<file path="src/rtl/hub_nport.sv">
// hub_nport: N-port serial broadcast hub.
//   Each port hunts for an 8-bit SFD on its rx line and then captures
//   DATA_WIDTH payload bits, LSB first. Each captured payload goes into that
//   port's FIFO. A round-robin scheduler takes one buffered word at a time and
//   retransmits it as SFD + payload on every tx line except the one the word
//   arrived on.
// Ports:
//   clk      system clock, one serial bit per cycle
//   reset    asynchronous, active-high
//   rx       [NUM_PORTS] serial receive lines
//   tx       [NUM_PORTS] serial transmit lines (registered)
//   rx_drop  [NUM_PORTS] one-cycle pulse when a frame is lost to a full FIFO
//   tx_busy  high while the scheduler is in PREAMBLE or PAYLOAD

// hub_port: per-port deframer plus payload FIFO.
//   rx_bit  serial input for this port
//   pop     scheduler takes the head word (only asserted when non-empty)
//   empty   FIFO holds no words
//   head    oldest buffered word
//   drop    registered pulse for a frame discarded on a full FIFO
module hub_port #(
   parameter int          DATA_WIDTH = 8,
   parameter int          FIFO_DEPTH = 4,
   parameter logic [7:0]  SFD        = 8'b10101011
) (
   input  logic                  clk,
   input  logic                  reset,
   input  logic                  rx_bit,
   input  logic                  pop,
   output logic                  empty,
   output logic [DATA_WIDTH-1:0] head,
   output logic                  drop
);
   localparam int AW  = $clog2(FIFO_DEPTH);
   localparam int DCW = (DATA_WIDTH > 1) ? $clog2(DATA_WIDTH) : 1;

   typedef enum logic {HUNT, DATA} df_state_t;

   df_state_t             st, st_nx;
   // Only the 7 most recent bits are kept; the window compared against SFD
   // is those 7 bits plus the bit arriving this cycle.
   logic [6:0]            hunt, hunt_nx;
   logic [7:0]            win;
   logic [DATA_WIDTH-1:0] sh, sh_nx;
   logic [DCW-1:0]        cnt, cnt_nx;
   logic                  push;

   always_ff @(posedge clk or posedge reset) begin
      if (reset) begin
         st   <= HUNT;
         hunt <= '0;
         sh   <= '0;
         cnt  <= '0;
      end else begin
         st   <= st_nx;
         hunt <= hunt_nx;
         sh   <= sh_nx;
         cnt  <= cnt_nx;
      end
   end

   always_comb begin
      st_nx   = st;
      hunt_nx = hunt;
      sh_nx   = sh;
      cnt_nx  = cnt;
      push    = 1'b0;
      win     = {hunt, rx_bit};
      case (st)
         HUNT: begin
            hunt_nx = win[6:0];
            cnt_nx  = '0;
            if (win == SFD) st_nx = DATA;
         end
         DATA: begin
            // LSB first: each new bit enters at the top and moves down
            sh_nx  = DATA_WIDTH'({rx_bit, sh} >> 1);
            cnt_nx = cnt + DCW'(1);
            if (cnt == DCW'(DATA_WIDTH - 1)) begin
               push    = 1'b1;
               hunt_nx = '0;
               cnt_nx  = '0;
               st_nx   = HUNT;
            end
         end
         default: st_nx = HUNT;
      endcase
   end

   // FIFO with one extra pointer bit to tell full from empty
   logic [DATA_WIDTH-1:0] mem [FIFO_DEPTH];
   logic [AW:0]           wp, rp;
   logic                  full, wr, rd;

   assign empty = (wp == rp);
   assign full  = (wp[AW] != rp[AW]) && (wp[AW-1:0] == rp[AW-1:0]);
   assign rd    = pop && !empty;
   // A same-edge pop frees the slot, so a push to a full FIFO still lands
   assign wr    = push && (!full || rd);
   assign head  = mem[rp[AW-1:0]];

   always_ff @(posedge clk or posedge reset) begin
      if (reset) begin
         wp   <= '0;
         rp   <= '0;
         drop <= 1'b0;
      end else begin
         if (wr) wp <= wp + (AW+1)'(1);
         if (rd) rp <= rp + (AW+1)'(1);
         drop <= push && !wr;
      end
   end

   always_ff @(posedge clk) begin
      if (wr) mem[wp[AW-1:0]] <= sh_nx;
   end
endmodule

module hub_nport #(
   parameter int          NUM_PORTS  = 2,
   parameter int          DATA_WIDTH = 8,
   parameter int          FIFO_DEPTH = 4,
   parameter logic [7:0]  SFD        = 8'b10101011
) (
   input  logic                 clk,
   input  logic                 reset,
   input  logic [NUM_PORTS-1:0] rx,
   output logic [NUM_PORTS-1:0] tx,
   output logic [NUM_PORTS-1:0] rx_drop,
   output logic                 tx_busy
);
   localparam int PW = $clog2(NUM_PORTS);
   // one counter serves the 8 preamble bits and the payload bits
   localparam int CW = (DATA_WIDTH > 8) ? $clog2(DATA_WIDTH) : 3;

   logic [NUM_PORTS-1:0]                 empty, pop;
   logic [NUM_PORTS-1:0][DATA_WIDTH-1:0] head;

   for (genvar i = 0; i < NUM_PORTS; i++) begin : g_port
      hub_port #(
         .DATA_WIDTH (DATA_WIDTH),
         .FIFO_DEPTH (FIFO_DEPTH),
         .SFD        (SFD)
      ) u_port (
         .clk    (clk),
         .reset  (reset),
         .rx_bit (rx[i]),
         .pop    (pop[i]),
         .empty  (empty[i]),
         .head   (head[i]),
         .drop   (rx_drop[i])
      );
   end

   typedef enum logic [1:0] {IDLE, PRE, PAY} sch_state_t;

   sch_state_t           st, st_nx;
   logic [CW-1:0]        cnt, cnt_nx;
   logic [PW-1:0]        src, src_nx, rr_ptr, ptr_nx, sel;
   logic [DATA_WIDTH-1:0] wq, wq_nx;
   logic [NUM_PORTS-1:0] tx_nx, mask;
   logic                 found;
   int                   idx;

   // first non-empty port at or after rr_ptr, wrapping
   always_comb begin
      found = 1'b0;
      sel   = '0;
      idx   = 0;
      for (int k = 0; k < NUM_PORTS; k++) begin
         idx = int'(rr_ptr) + k;
         if (idx >= NUM_PORTS) idx = idx - NUM_PORTS;
         if (!found && !empty[PW'(idx)]) begin
            found = 1'b1;
            sel   = PW'(idx);
         end
      end
   end

   // the source port never hears its own frame
   assign mask    = ~(NUM_PORTS'(1) << src);
   assign tx_busy = (st != IDLE);

   always_comb begin
      st_nx  = st;
      cnt_nx = cnt;
      src_nx = src;
      ptr_nx = rr_ptr;
      wq_nx  = wq;
      tx_nx  = '0;
      pop    = '0;
      case (st)
         IDLE: begin
            if (found) begin
               pop    = NUM_PORTS'(1) << sel;
               src_nx = sel;
               wq_nx  = head[sel];
               cnt_nx = '0;
               st_nx  = PRE;
            end
         end
         PRE: begin
            tx_nx  = mask & {NUM_PORTS{SFD[3'd7 - cnt[2:0]]}};
            cnt_nx = cnt + CW'(1);
            if (cnt == CW'(7)) begin
               cnt_nx = '0;
               st_nx  = PAY;
            end
         end
         PAY: begin
            tx_nx  = mask & {NUM_PORTS{wq[0]}};
            wq_nx  = wq >> 1;
            cnt_nx = cnt + CW'(1);
            if (cnt == CW'(DATA_WIDTH - 1)) begin
               cnt_nx = '0;
               st_nx  = IDLE;
               ptr_nx = (src == PW'(NUM_PORTS - 1)) ? '0 : src + PW'(1);
            end
         end
         default: st_nx = IDLE;
      endcase
   end

   always_ff @(posedge clk or posedge reset) begin
      if (reset) begin
         st     <= IDLE;
         cnt    <= '0;
         src    <= '0;
         rr_ptr <= '0;
         wq     <= '0;
         tx     <= '0;
      end else begin
         st     <= st_nx;
         cnt    <= cnt_nx;
         src    <= src_nx;
         rr_ptr <= ptr_nx;
         wq     <= wq_nx;
         tx     <= tx_nx;
      end
   end
endmodule

</file>
<file path="config.mk">
export PLATFORM = ihp-sg13g2
export DESIGN_NAME = hub_nport
export DESIGN_NICKNAME = d
export VERILOG_FILES = /design/src/rtl/hub_nport.sv
export SDC_FILE = /design/constraint.sdc
export NUM_CORES = 1
export LEC_CHECK = 0
export BUFFER_PORTS_ARGS = -buffer_cell sg13g2_buf_2
export CELL_PAD_IN_SITES_DETAIL_PLACEMENT = 2
export CELL_PAD_IN_SITES_GLOBAL_PLACEMENT = 2
export CORE_ASPECT_RATIO = 1.1
export CORE_MARGIN = 22
export CORE_UTILIZATION = 35
export DETAILED_ROUTE_END_ITERATION = 6
export PLACE_DENSITY = 0.76
export SLEW_MARGIN = 15
export SYNTH_ARGS = -nofsm -noshare
export SYNTH_HDL_FRONTEND = slang
export SYNTH_SLANG_ARGS = --single-unit
</file>
<file path="constraint.sdc">
create_clock -name clk -period 2.6 [get_ports clk]
set_input_delay 0.13 -clock clk [delete_from_list [all_inputs] [get_ports clk]]
set_output_delay 0.13 -clock clk [all_outputs]
set_load 0.03 [all_outputs]
</file>
==> impl_metrics.toml, run 1 <==
[clock_tree]
ctsResizeCount = 0
postCtsSetupBuffers = 0
cts_made_buffers = 49
cts_root_buffer = "buf_8"
cts_tree = "done"
h-tree-depth = 5
clk_pin_slew_worst_paths_ns = 0.03
clk_path_buf_depth = 3
clock_latency_ns = 0.38
ctsHoldBuffers = 2
cts_sinks = 133

[critical_path]
crit_path_end_kind = "flop"
worstPathRequired_ns = 2.85
r2r_start = "g_port[0].u_port.rp[0]"
r2r_end = "g_port[1].u_port.mem[2][3]"
ff2ff_path_depth = 5
worstSetupPathType = "flop to flop"
crit_path_start = "g_port[0].u_port.rp[0]"
reg2reg_slack_ns = 0.75
crit_fanout = 8
arrival_ns = 2.10
start_kind = "flop"

[placement]
place_inst = 538
placed_area_sq_um = 11320
portBuffers = 8
gp_congestion = 0.4571
dp_hpwl_um = 12840

[route]
ant_nets = 0
num_vias = 3690
wl_per_cell_um = 31.43
drt_iter0_drc = 138
wl_metal2_um = 11000
wl_metal3_um = 7607
drc_errors = 0
routed_via_density = 6.212
firstDrtPassIters = 4
wirelength_um = 18670
route.metal4.wl_um = 61

[sta]
fanout_violations = 1
drv_slew = 0
fin_crit_ns = 1.853
slew_headroom_pct = 76.78
setup_viol_count_final = 0
max_freq_mhz = 539.7
skew_ns = 0.01256
tightest_slew_ns = 0.5822
rsz0062_at_grt = "no"
finalCritPeriodShare_pct = 71.27
final-hold-violation-count = 0
tns_ns = 0

[pwr]
power_leakage_nw = 1176
vdd_ir_drop_max_mv = 5.159
p_per_area_nw_per_um2 = 506.8

[final_layout]
stdcell_count = 594
area_growth_pct = 18.14
fin_area_sq_um = 12880
diodes = 0
nets = 595
layout-drive-gt1-share_pct = 9.933

[global_routing]
track_usage_pct = 5.479
antenna_found_initial = 0
grt_pass1_wl_um = 29890
first_global_vias = 4222
grt_max_degree = 17
grt_overflow = 0

[logic_synthesis]
ys.flop_type = "dfrbpq_1"
seq_area_frac_synth_pct = 59.75
syn_inst = 471
yosys_warnings = 1
ys_ff_latch = 133
syn_avg_cell_area_sq_um = 23.15
netlist_area_sq_um = 10900
synth_cell_type_count = 29

[floorplanning]
start_util_pct = 35.77
rows = 48
core_area_sq_um = 30480
die_w_um = 212.3
dieHeight_um = 229.1
die_area_sq_um = 48640
tap_cells = 0
pin_count = 9

[run_status]
status = "complete, but fails checks"
violations = "max-fanout violations"

[min_path]
hp-class = "input pin to async pin"

[run]
drv_cap = 0
-- power by group --
group	switching, W	internal, W
logic	0.000371	0.000323
registers	0.000120	0.00313
clock network	0.000751	0.00183
total	0.00124	0.00529
-- per-stage QoR --
stage               setup WS (ns)  power [W]  utilization (%)  hold slack, ns
CTS                        0.6991   0.006568            42.26          0.1094
global route               0.5201   0.006770            42.26         0.09913
finish                     0.7469   0.006529            42.26          0.1073
global placement           0.8152   0.003925            37.13          0.2720
detailed placement         0.7276   0.003970            37.13          0.2789
floorplan                   1.058   0.003795                -          0.2544
-- flip-flops by register name, summed over array words and instances, names as in the netlist --
signal,cells
cnt,3
g_port.u_port.cnt,6
g_port.u_port.drop,2
g_port.u_port.hunt,14
g_port.u_port.mem,64
g_port.u_port.rp,6
g_port.u_port.sh,16
g_port.u_port.st,2
g_port.u_port.wp,6
rr_ptr,1
src,1
st,2
tx,2
wq,8
-- how the worst max path moves through the flow --
stage                                 endpoint  slack [ns]
floorplan                               cnt[0]        1.06
global placement    g_port[1].u_port.mem[2][2]        0.82
detailed placement  g_port[1].u_port.mem[2][3]        0.73
CTS                 g_port[1].u_port.mem[0][3]        0.70
global route        g_port[1].u_port.mem[0][7]        0.52
finish              g_port[1].u_port.mem[2][3]        0.75
-- kinds of logic after synthesis --
| group | count (synthesis) | synth area share (%) |
|---|---|---|
| AO/OA/AOI/OAI | 55 | 5.387 |
| XOR/XNOR | 21 | 2.795 |
| buffers and inverters | 63 | 4.559 |
| flip-flops | 133 | 59.75 |
| multiplexers | 100 | 19.57 |
| other | 1 | 0.06656 |
| AND/OR/NAND/NOR | 98 | 7.871 |
-- cell usage after synthesis, types with 7 or more instances --
master      n  area, sq um
a21oi_1    11        99.79
a221oi_1    9        130.6
a22oi_1    12        130.2
buf_1      21        152.4
buf_2       7        63.50
dfrbpq_1  133         6516
inv_1      27        147.0
mux2_1     84         1524
mux4_1     16        609.6
nand2_1    16        116.1
nand2b_1   10        90.72
nand3_1    10        90.72
nor2_1     18        130.6
nor2b_1     9        81.65
nor3_1     14        127.0
o21ai_1    18        163.3
xnor2_1    14        203.2
xor2_1      7        101.6
-- cells in the final DEF, fill, tap and decap left out, drive strengths merged, types with 7 or more instances in the layout --
cell type,n
mux2,84
a221oi,9
xnor2,14
a21oi,11
nor2,18
nor2b,9
o21ai,18
a22oi,12
nand2b,10
xor2,7
nand2,16
inv,32
buf,89
mux4,16
nand3,10
nor3,14
dfrbpq,133
tiehi,64
-- cell type report --
class                      instances  area [sq um]
clock buffer                      49          1504
clock inverter                     5         27.22
fill                            1860         17600
sequential                       133          6516
tie                               64         464.5
inverter                          27         147.0
multi-input combinational        274          3885
timing repair buffer              42         339.3
-- critical path: stages, from the launching register on --
cell,delay [ns]
dfrbpq_1,0.30
xnor2_1,0.15
and3_2,0.14
o21ai_1,0.32
nand3_1,0.59
mux2_1,0.24
-- per-layer routing --
layer | track usage [%] | share of wire (%)
Metal2 | 14.82 | 59
Metal3 | 7.937 | 41
Metal4 | 0 | 0.33
Metal5 | 0 | 0
Power figures use the tool's default switching activity.
==> run 2, diff against run 1 <==
clock period = 1.9 ns   (was 2.6 ns; I/O delays follow)
==> impl_metrics.toml, run 2 (synthesized netlist as in run 1, its figures left out) <==
[run_status]
status = "complete, but fails checks"
violations = "max-fanout violations"

[sta]
setup_viol_count_final = 0
fin_crit_ns = 1.606
drv_slew = 0
final-hold-violation-count = 0
rsz0062_at_grt = "no"
slew_headroom_pct = 79.67
finalCritPeriodShare_pct = 84.52
fanout_violations = 1
skew_ns = 0.005334
tns_ns = 0
max_freq_mhz = 622.7
tightest_slew_ns = 0.5097

[critical_path]
slowest_stage = "buf_1"
slowest_delay_ns = 0.27
arrival_ns = 1.85
path_cells = "xnor2_1, and3_2, o21ai_1, buf_1, nand3b_1, buf_1, mux2_1"
worstPathRequired_ns = 2.14
start_kind = "flop"
critPathBufInv = 2
r2r_end = "g_port[1].u_port.mem[0][7]"
reg2reg_slack_ns = 0.29
worstSetupPathType = "flop to flop"
crit_fanout = 8
ff2ff_path_depth = 7
cpMostUsedCell = "buf_1"
r2r_start = "g_port[0].u_port.wp[2]"
critPathTopFamily = "buffers and inverters"
crit_path_end_kind = "flop"

[final_layout]
register_area_sq_um = 6516
nets = 601
fill_cells = 1847
layout-drive-gt1-share_pct = 10.17
most-common-layout-cells = "dfrbpq_1 (133), mux2_1 (84), tiehi (64)"
largest_reg_flops = 64
diodes = 0
final_common_cell = "dfrbpq_1"
multiInputGateArea_sq_um = 3885
area_growth_pct = 18.67

[pwr]
power_leakage_nw = 1173
p_per_area_nw_per_um2 = 689.2
vdd_ir_drop_max_mv = 64.90
report.power.total_w = 0.008918

[placement]
dp_hpwl_um = 13000
gp_congestion = 0.4583
portBuffers = 8

[min_path]
hp-class = "input pin to async pin"

[route]
drt_iter0_drc = 146
ant_nets = 0
drc_errors = 0
num_vias = 3779
firstDrtPassIters = 4
wirelength_um = 18850
wl_per_cell_um = 31.41
routed_via_density = 6.298

[global_routing]
grt_max_degree = 17
track_usage_pct = 5.447
first_global_vias = 4276
antenna_found_initial = 0
grt_pass1_wl_um = 30150
grt_overflow = 0

[floorplanning]
die_area_sq_um = 48640
core_area_sq_um = 30480
pin_count = 9
tap_cells = 0
die_w_um = 212.3
dieHeight_um = 229.1
rows = 48
start_util_pct = 35.77

[clock_tree]
h-tree-depth = 5
clk_pin_slew_worst_paths_ns = 0.02
cts_tree = "done"
cts_made_buffers = 49
cts_sinks = 133
clock_latency_ns = 0.36
cts_root_buffer = "buf_8"
clk_path_buf_depth = 3
postCtsSetupBuffers = 0

[run]
drv_cap = 0
run 2: changes by cell type in the layout (fill, tap and decap cells not counted), sizes merged:
cell | previous run | this run
buf | 89 | 95
run 2: power breakdown:
group	internal (W)	switching, W
Clock	0.00250	0.00101
Sequential	0.00429	0.000161
Combinational	0.000446	0.000515
run 2: metal layers:
metal / track usage [%] / wire [um] / share of wire (%) / vias to the layer above
Metal1: - / - / - / 1976
Metal2: 15.05 / 11310 / 60 / 1777
Metal3: 7.647 / 7405 / 39 / 26
Metal4: 0 / 125 / 0.66 / 0
Metal5: 0 / 0 / 0 / -
run 2: cell type report:
| type | count | area share, % |
|---|---|---|
| Inverter | 27 | 1.136 |
| Sequential cell | 133 | 50.35 |
| Timing Repair Buffer | 48 | 3.071 |
| Clock buffer | 49 | 11.62 |
| Clock inverter | 5 | 0.2103 |
| Tie cell | 64 | 3.589 |
| Multi-Input combinational cell | 274 | 30.02 |
run 2: worst max-delay path by stage:
stage                                 endpoint              startpoint  slack (ns)  cells after the start
floorplan                               cnt[0]                   reset        0.39                      1
CTS                 g_port[1].u_port.mem[0][6]  g_port[0].u_port.wp[2]        0.29                      7
finish              g_port[1].u_port.mem[0][7]  g_port[0].u_port.wp[2]        0.29                      7
detailed placement  g_port[1].u_port.mem[3][6]  g_port[0].u_port.wp[2]        0.27                      7
global route        g_port[1].u_port.mem[3][6]  g_port[0].u_port.wp[2]        0.17                      7
global placement    g_port[1].u_port.mem[3][1]  g_port[0].u_port.wp[2]        0.38                      7
run 2: what timing repair did:
item	in CTS	in global routing
hold buffers	2	0
resized for setup	0	0
hold endpoints to repair	3	0
run 2: through the flow:
step	cells	hold WS [ns]	cell area [sq um]	utilization, %	setup WS (ns)
global placement	544	0.2719	11380	37.32	0.3753
detailed placement	544	0.2841	11380	37.32	0.2721
CTS	600	0.1038	12940	42.45	0.2883
floorplan	534	0.2275	11360	-	0.3928
finish	600	0.08199	12940	42.45	0.2940
global route	600	0.1058	12940	42.45	0.1700
==> run 3, diff against run 2 <==
ABC_AREA = 1   (was default)
PLACE_DENSITY = 0.83   (was 0.76)
clock period = 1.3 ns   (was 1.9 ns; I/O delays follow)
==> impl_metrics.toml, run 3 <==
[run_status]
status = "complete, but fails checks"
violations = "max-fanout violations"

[final_layout]
nets = 861
fill_cells = 2129
layout-drive-gt1-share_pct = 19.88
final_common_cell = "dfrbpq_1"
stdcell_count = 860
fin_area_sq_um = 14040
area_growth_pct = 19.88
most-common-layout-cells = "dfrbpq_1 (129), nand2_1 (120), tiehi (64)"
diodes = 0
largest_reg_flops = 64

[global_routing]
antenna_found_initial = 0
first_global_vias = 5479
grt_max_degree = 17
grt_pass1_wl_um = 36670
grt_overflow = 0
track_usage_pct = 6.173

[clock_tree]
h-tree-depth = 5
clock_latency_ns = 0.37
clk_path_buf_depth = 3
clk_pin_slew_worst_paths_ns = 0.02
cts_root_buffer = "buf_8"
cts_made_buffers = 49
cts_sinks = 133
cts_tree = "done"

[run]
drv_cap = 0

[min_path]
hp-class = "flop to flop"

[pwr]
vdd_ir_drop_max_mv = 49.63
power_leakage_nw = 1255
p_per_area_nw_per_um2 = 888.8
report.power.total_w = 0.01248

[critical_path]
worstSetupPathType = "flop to flop"
arrival_ns = 1.47
r2r_start = "g_port[0].u_port.rp[2]"
crit_path_end_kind = "flop"
crit_end = "g_port[1].u_port.mem[3][3]"
worstPathRequired_ns = 1.55
start_kind = "flop"
ff2ff_path_depth = 10
r2r_end = "g_port[1].u_port.mem[3][3]"
crit_fanout = 8
crit_path_start = "g_port[0].u_port.rp[2]"
reg2reg_slack_ns = 0.08

[floorplanning]
dieHeight_um = 235.9
start_util_pct = 35.56
rows = 50
die_area_sq_um = 51510
tap_cells = 0
core_area_sq_um = 32930
pin_count = 9
die_w_um = 218.4

[logic_synthesis]
seq_area_frac_synth_pct = 55.63
netlist_area_sq_um = 11710
yosysTopAreaCell = "dfrbpq_1"
syn_inst = 687
synth_area_leaders = "dfrbpq_1 (56%), nand2_1 (7.4%), nand2_2 (5.4%), o21ai_1 (4.5%), nand3_1 (4.0%)"
ys_ff_latch = 133
synth_cell_type_count = 30
synthTopCellsByCount = "dfrbpq_1 (133), nand2_1 (120), nand2_2 (58), o21ai_1 (58), inv_1 (53)"
ys.flop_type = "dfrbpq_1"
yosys_warnings = 1
synth.most_common_cell = "dfrbpq_1"
syn_avg_cell_area_sq_um = 17.05
netlist.area_leader.share_pct = 55.63

[sta]
finalCritPeriodShare_pct = 93.97
skew_ns = 0.007286
drv_slew = 0
fin_crit_ns = 1.222
final-hold-violation-count = 0
slew_headroom_pct = 85.68
fanout_violations = 1
tightest_slew_ns = 0.3591
setup_viol_count_final = 0
max_freq_mhz = 818.6

[route]
wirelength_um = 22670
drt_iter0_drc = 200
routed_via_density = 5.756
wl_per_cell_um = 26.35
route.metal4.wl_um = 189
wl_metal3_um = 9070
drc_errors = 0
firstDrtPassIters = 4
ant_nets = 0
num_vias = 4950
wl_metal2_um = 13410

[placement]
dp_hpwl_um = 16400
place_inst = 792
portBuffers = 8
placed_area_sq_um = 12290
gp_congestion = 0.4738
run 3: cell count changes in the layout (fill, tap and decap cells not counted), moves of 17 or more:
cell	before	now
nand3_1	10	52
nand4_1	1	33
buf_2	9	30
nand2b_1	10	27
mux2_1	84	6
nand2_2	0	58
o21ai_1	18	58
a21oi_1	11	29
nand2_1	16	120
inv_1	32	56
run 3: what timing repair did:
action / CTS / global route
setup buffers: 4 / 7
gates resized for setup: 1 / 22
pin swaps: 1 / 10
setup endpoints to repair: 13 / 67
endpoints found under the hold margin: 9 / 0
hold buffers: 3 / 0
run 3: area by class of cell:
type / count / area (sq um) / area share [%]
clock buffer: 49 / 1504 / 10.71
clock inverter: 5 / 27.22 / 0.1938
inverter: 57 / 321.1 / 2.287
multi-input combinational: 456 / 4238 / 30.19
sequential: 133 / 6523 / 46.46
tie: 64 / 464.5 / 3.308
timing repair buffer: 96 / 961.6 / 6.849
run 3: metal layers:
layer,global-route usage (%),up-vias,part of all wire (%)
Metal5,0,-,0
Metal4,0,0,0.83
Metal3,8.947,42,40
Metal2,16.70,2255,59
Metal1,-,2653,-
run 3: power breakdown:
group	internal (W)	switching (W)
combinational	0.000280	0.000700
sequential	0.00619	0.000163
clock	0.00365	0.00149
run 3: worst min-delay path by stage:
stage / start / to / depth (start not counted)
2_1_floorplan: rx[0] / g_port[0].u_port.hunt[0] / 2
3_3_place_gp: g_port[1].u_port.cnt[0] / g_port[1].u_port.cnt[0] / 1
3_5_place_dp: rx[0] / g_port[0].u_port.hunt[0] / 3
4_1_cts: rx[1] / g_port[1].u_port.hunt[0] / 4
5_1_grt: rx[1] / g_port[1].u_port.hunt[0] / 4
6_report: g_port[0].u_port.cnt[0] / g_port[0].u_port.cnt[0] / 1
run 3: logic make-up (layout without fill, tap and decap cells):
kind of cell	Yosys count	count (layout)	share of synthesized area, %
other	1	64	0.06197
buffers and inverters	97	207	8.149
multiplexers	6	6	0.9295
XOR/XNOR	15	15	1.859
flip-flops	133	133	55.63
AO/OA/AOI/OAI	94	94	7.513
AND/OR/NAND/NOR	341	341	25.86
run 3: worst max-delay path: stages (launching register included):
cell,delay (ns)
dfrbpq_1,0.20
xnor2_1,0.10
nor2b_2,0.09
nor2_2,0.11
nand2_2,0.10
nand2_2,0.09
buf_8,0.10
nand3_1,0.11
buf_8,0.13
nand2_2,0.04
nand2_2,0.04
run 3: stage by stage:
stage	hold WS, ns	setup WS [ns]	setup TNS, ns	utilization (%)
after CTS	0.2424	0.001982	0	42.23
after floorplan	0.1644	0.1955	0	-
final	0.2592	0.07840	0	42.63
after global routing	0.2311	-0.01683	-0.08777	42.63
after global placement	0.2567	-0.03014	-0.2124	37.31
after detailed placement	0.2583	-0.08183	-0.5995	37.31
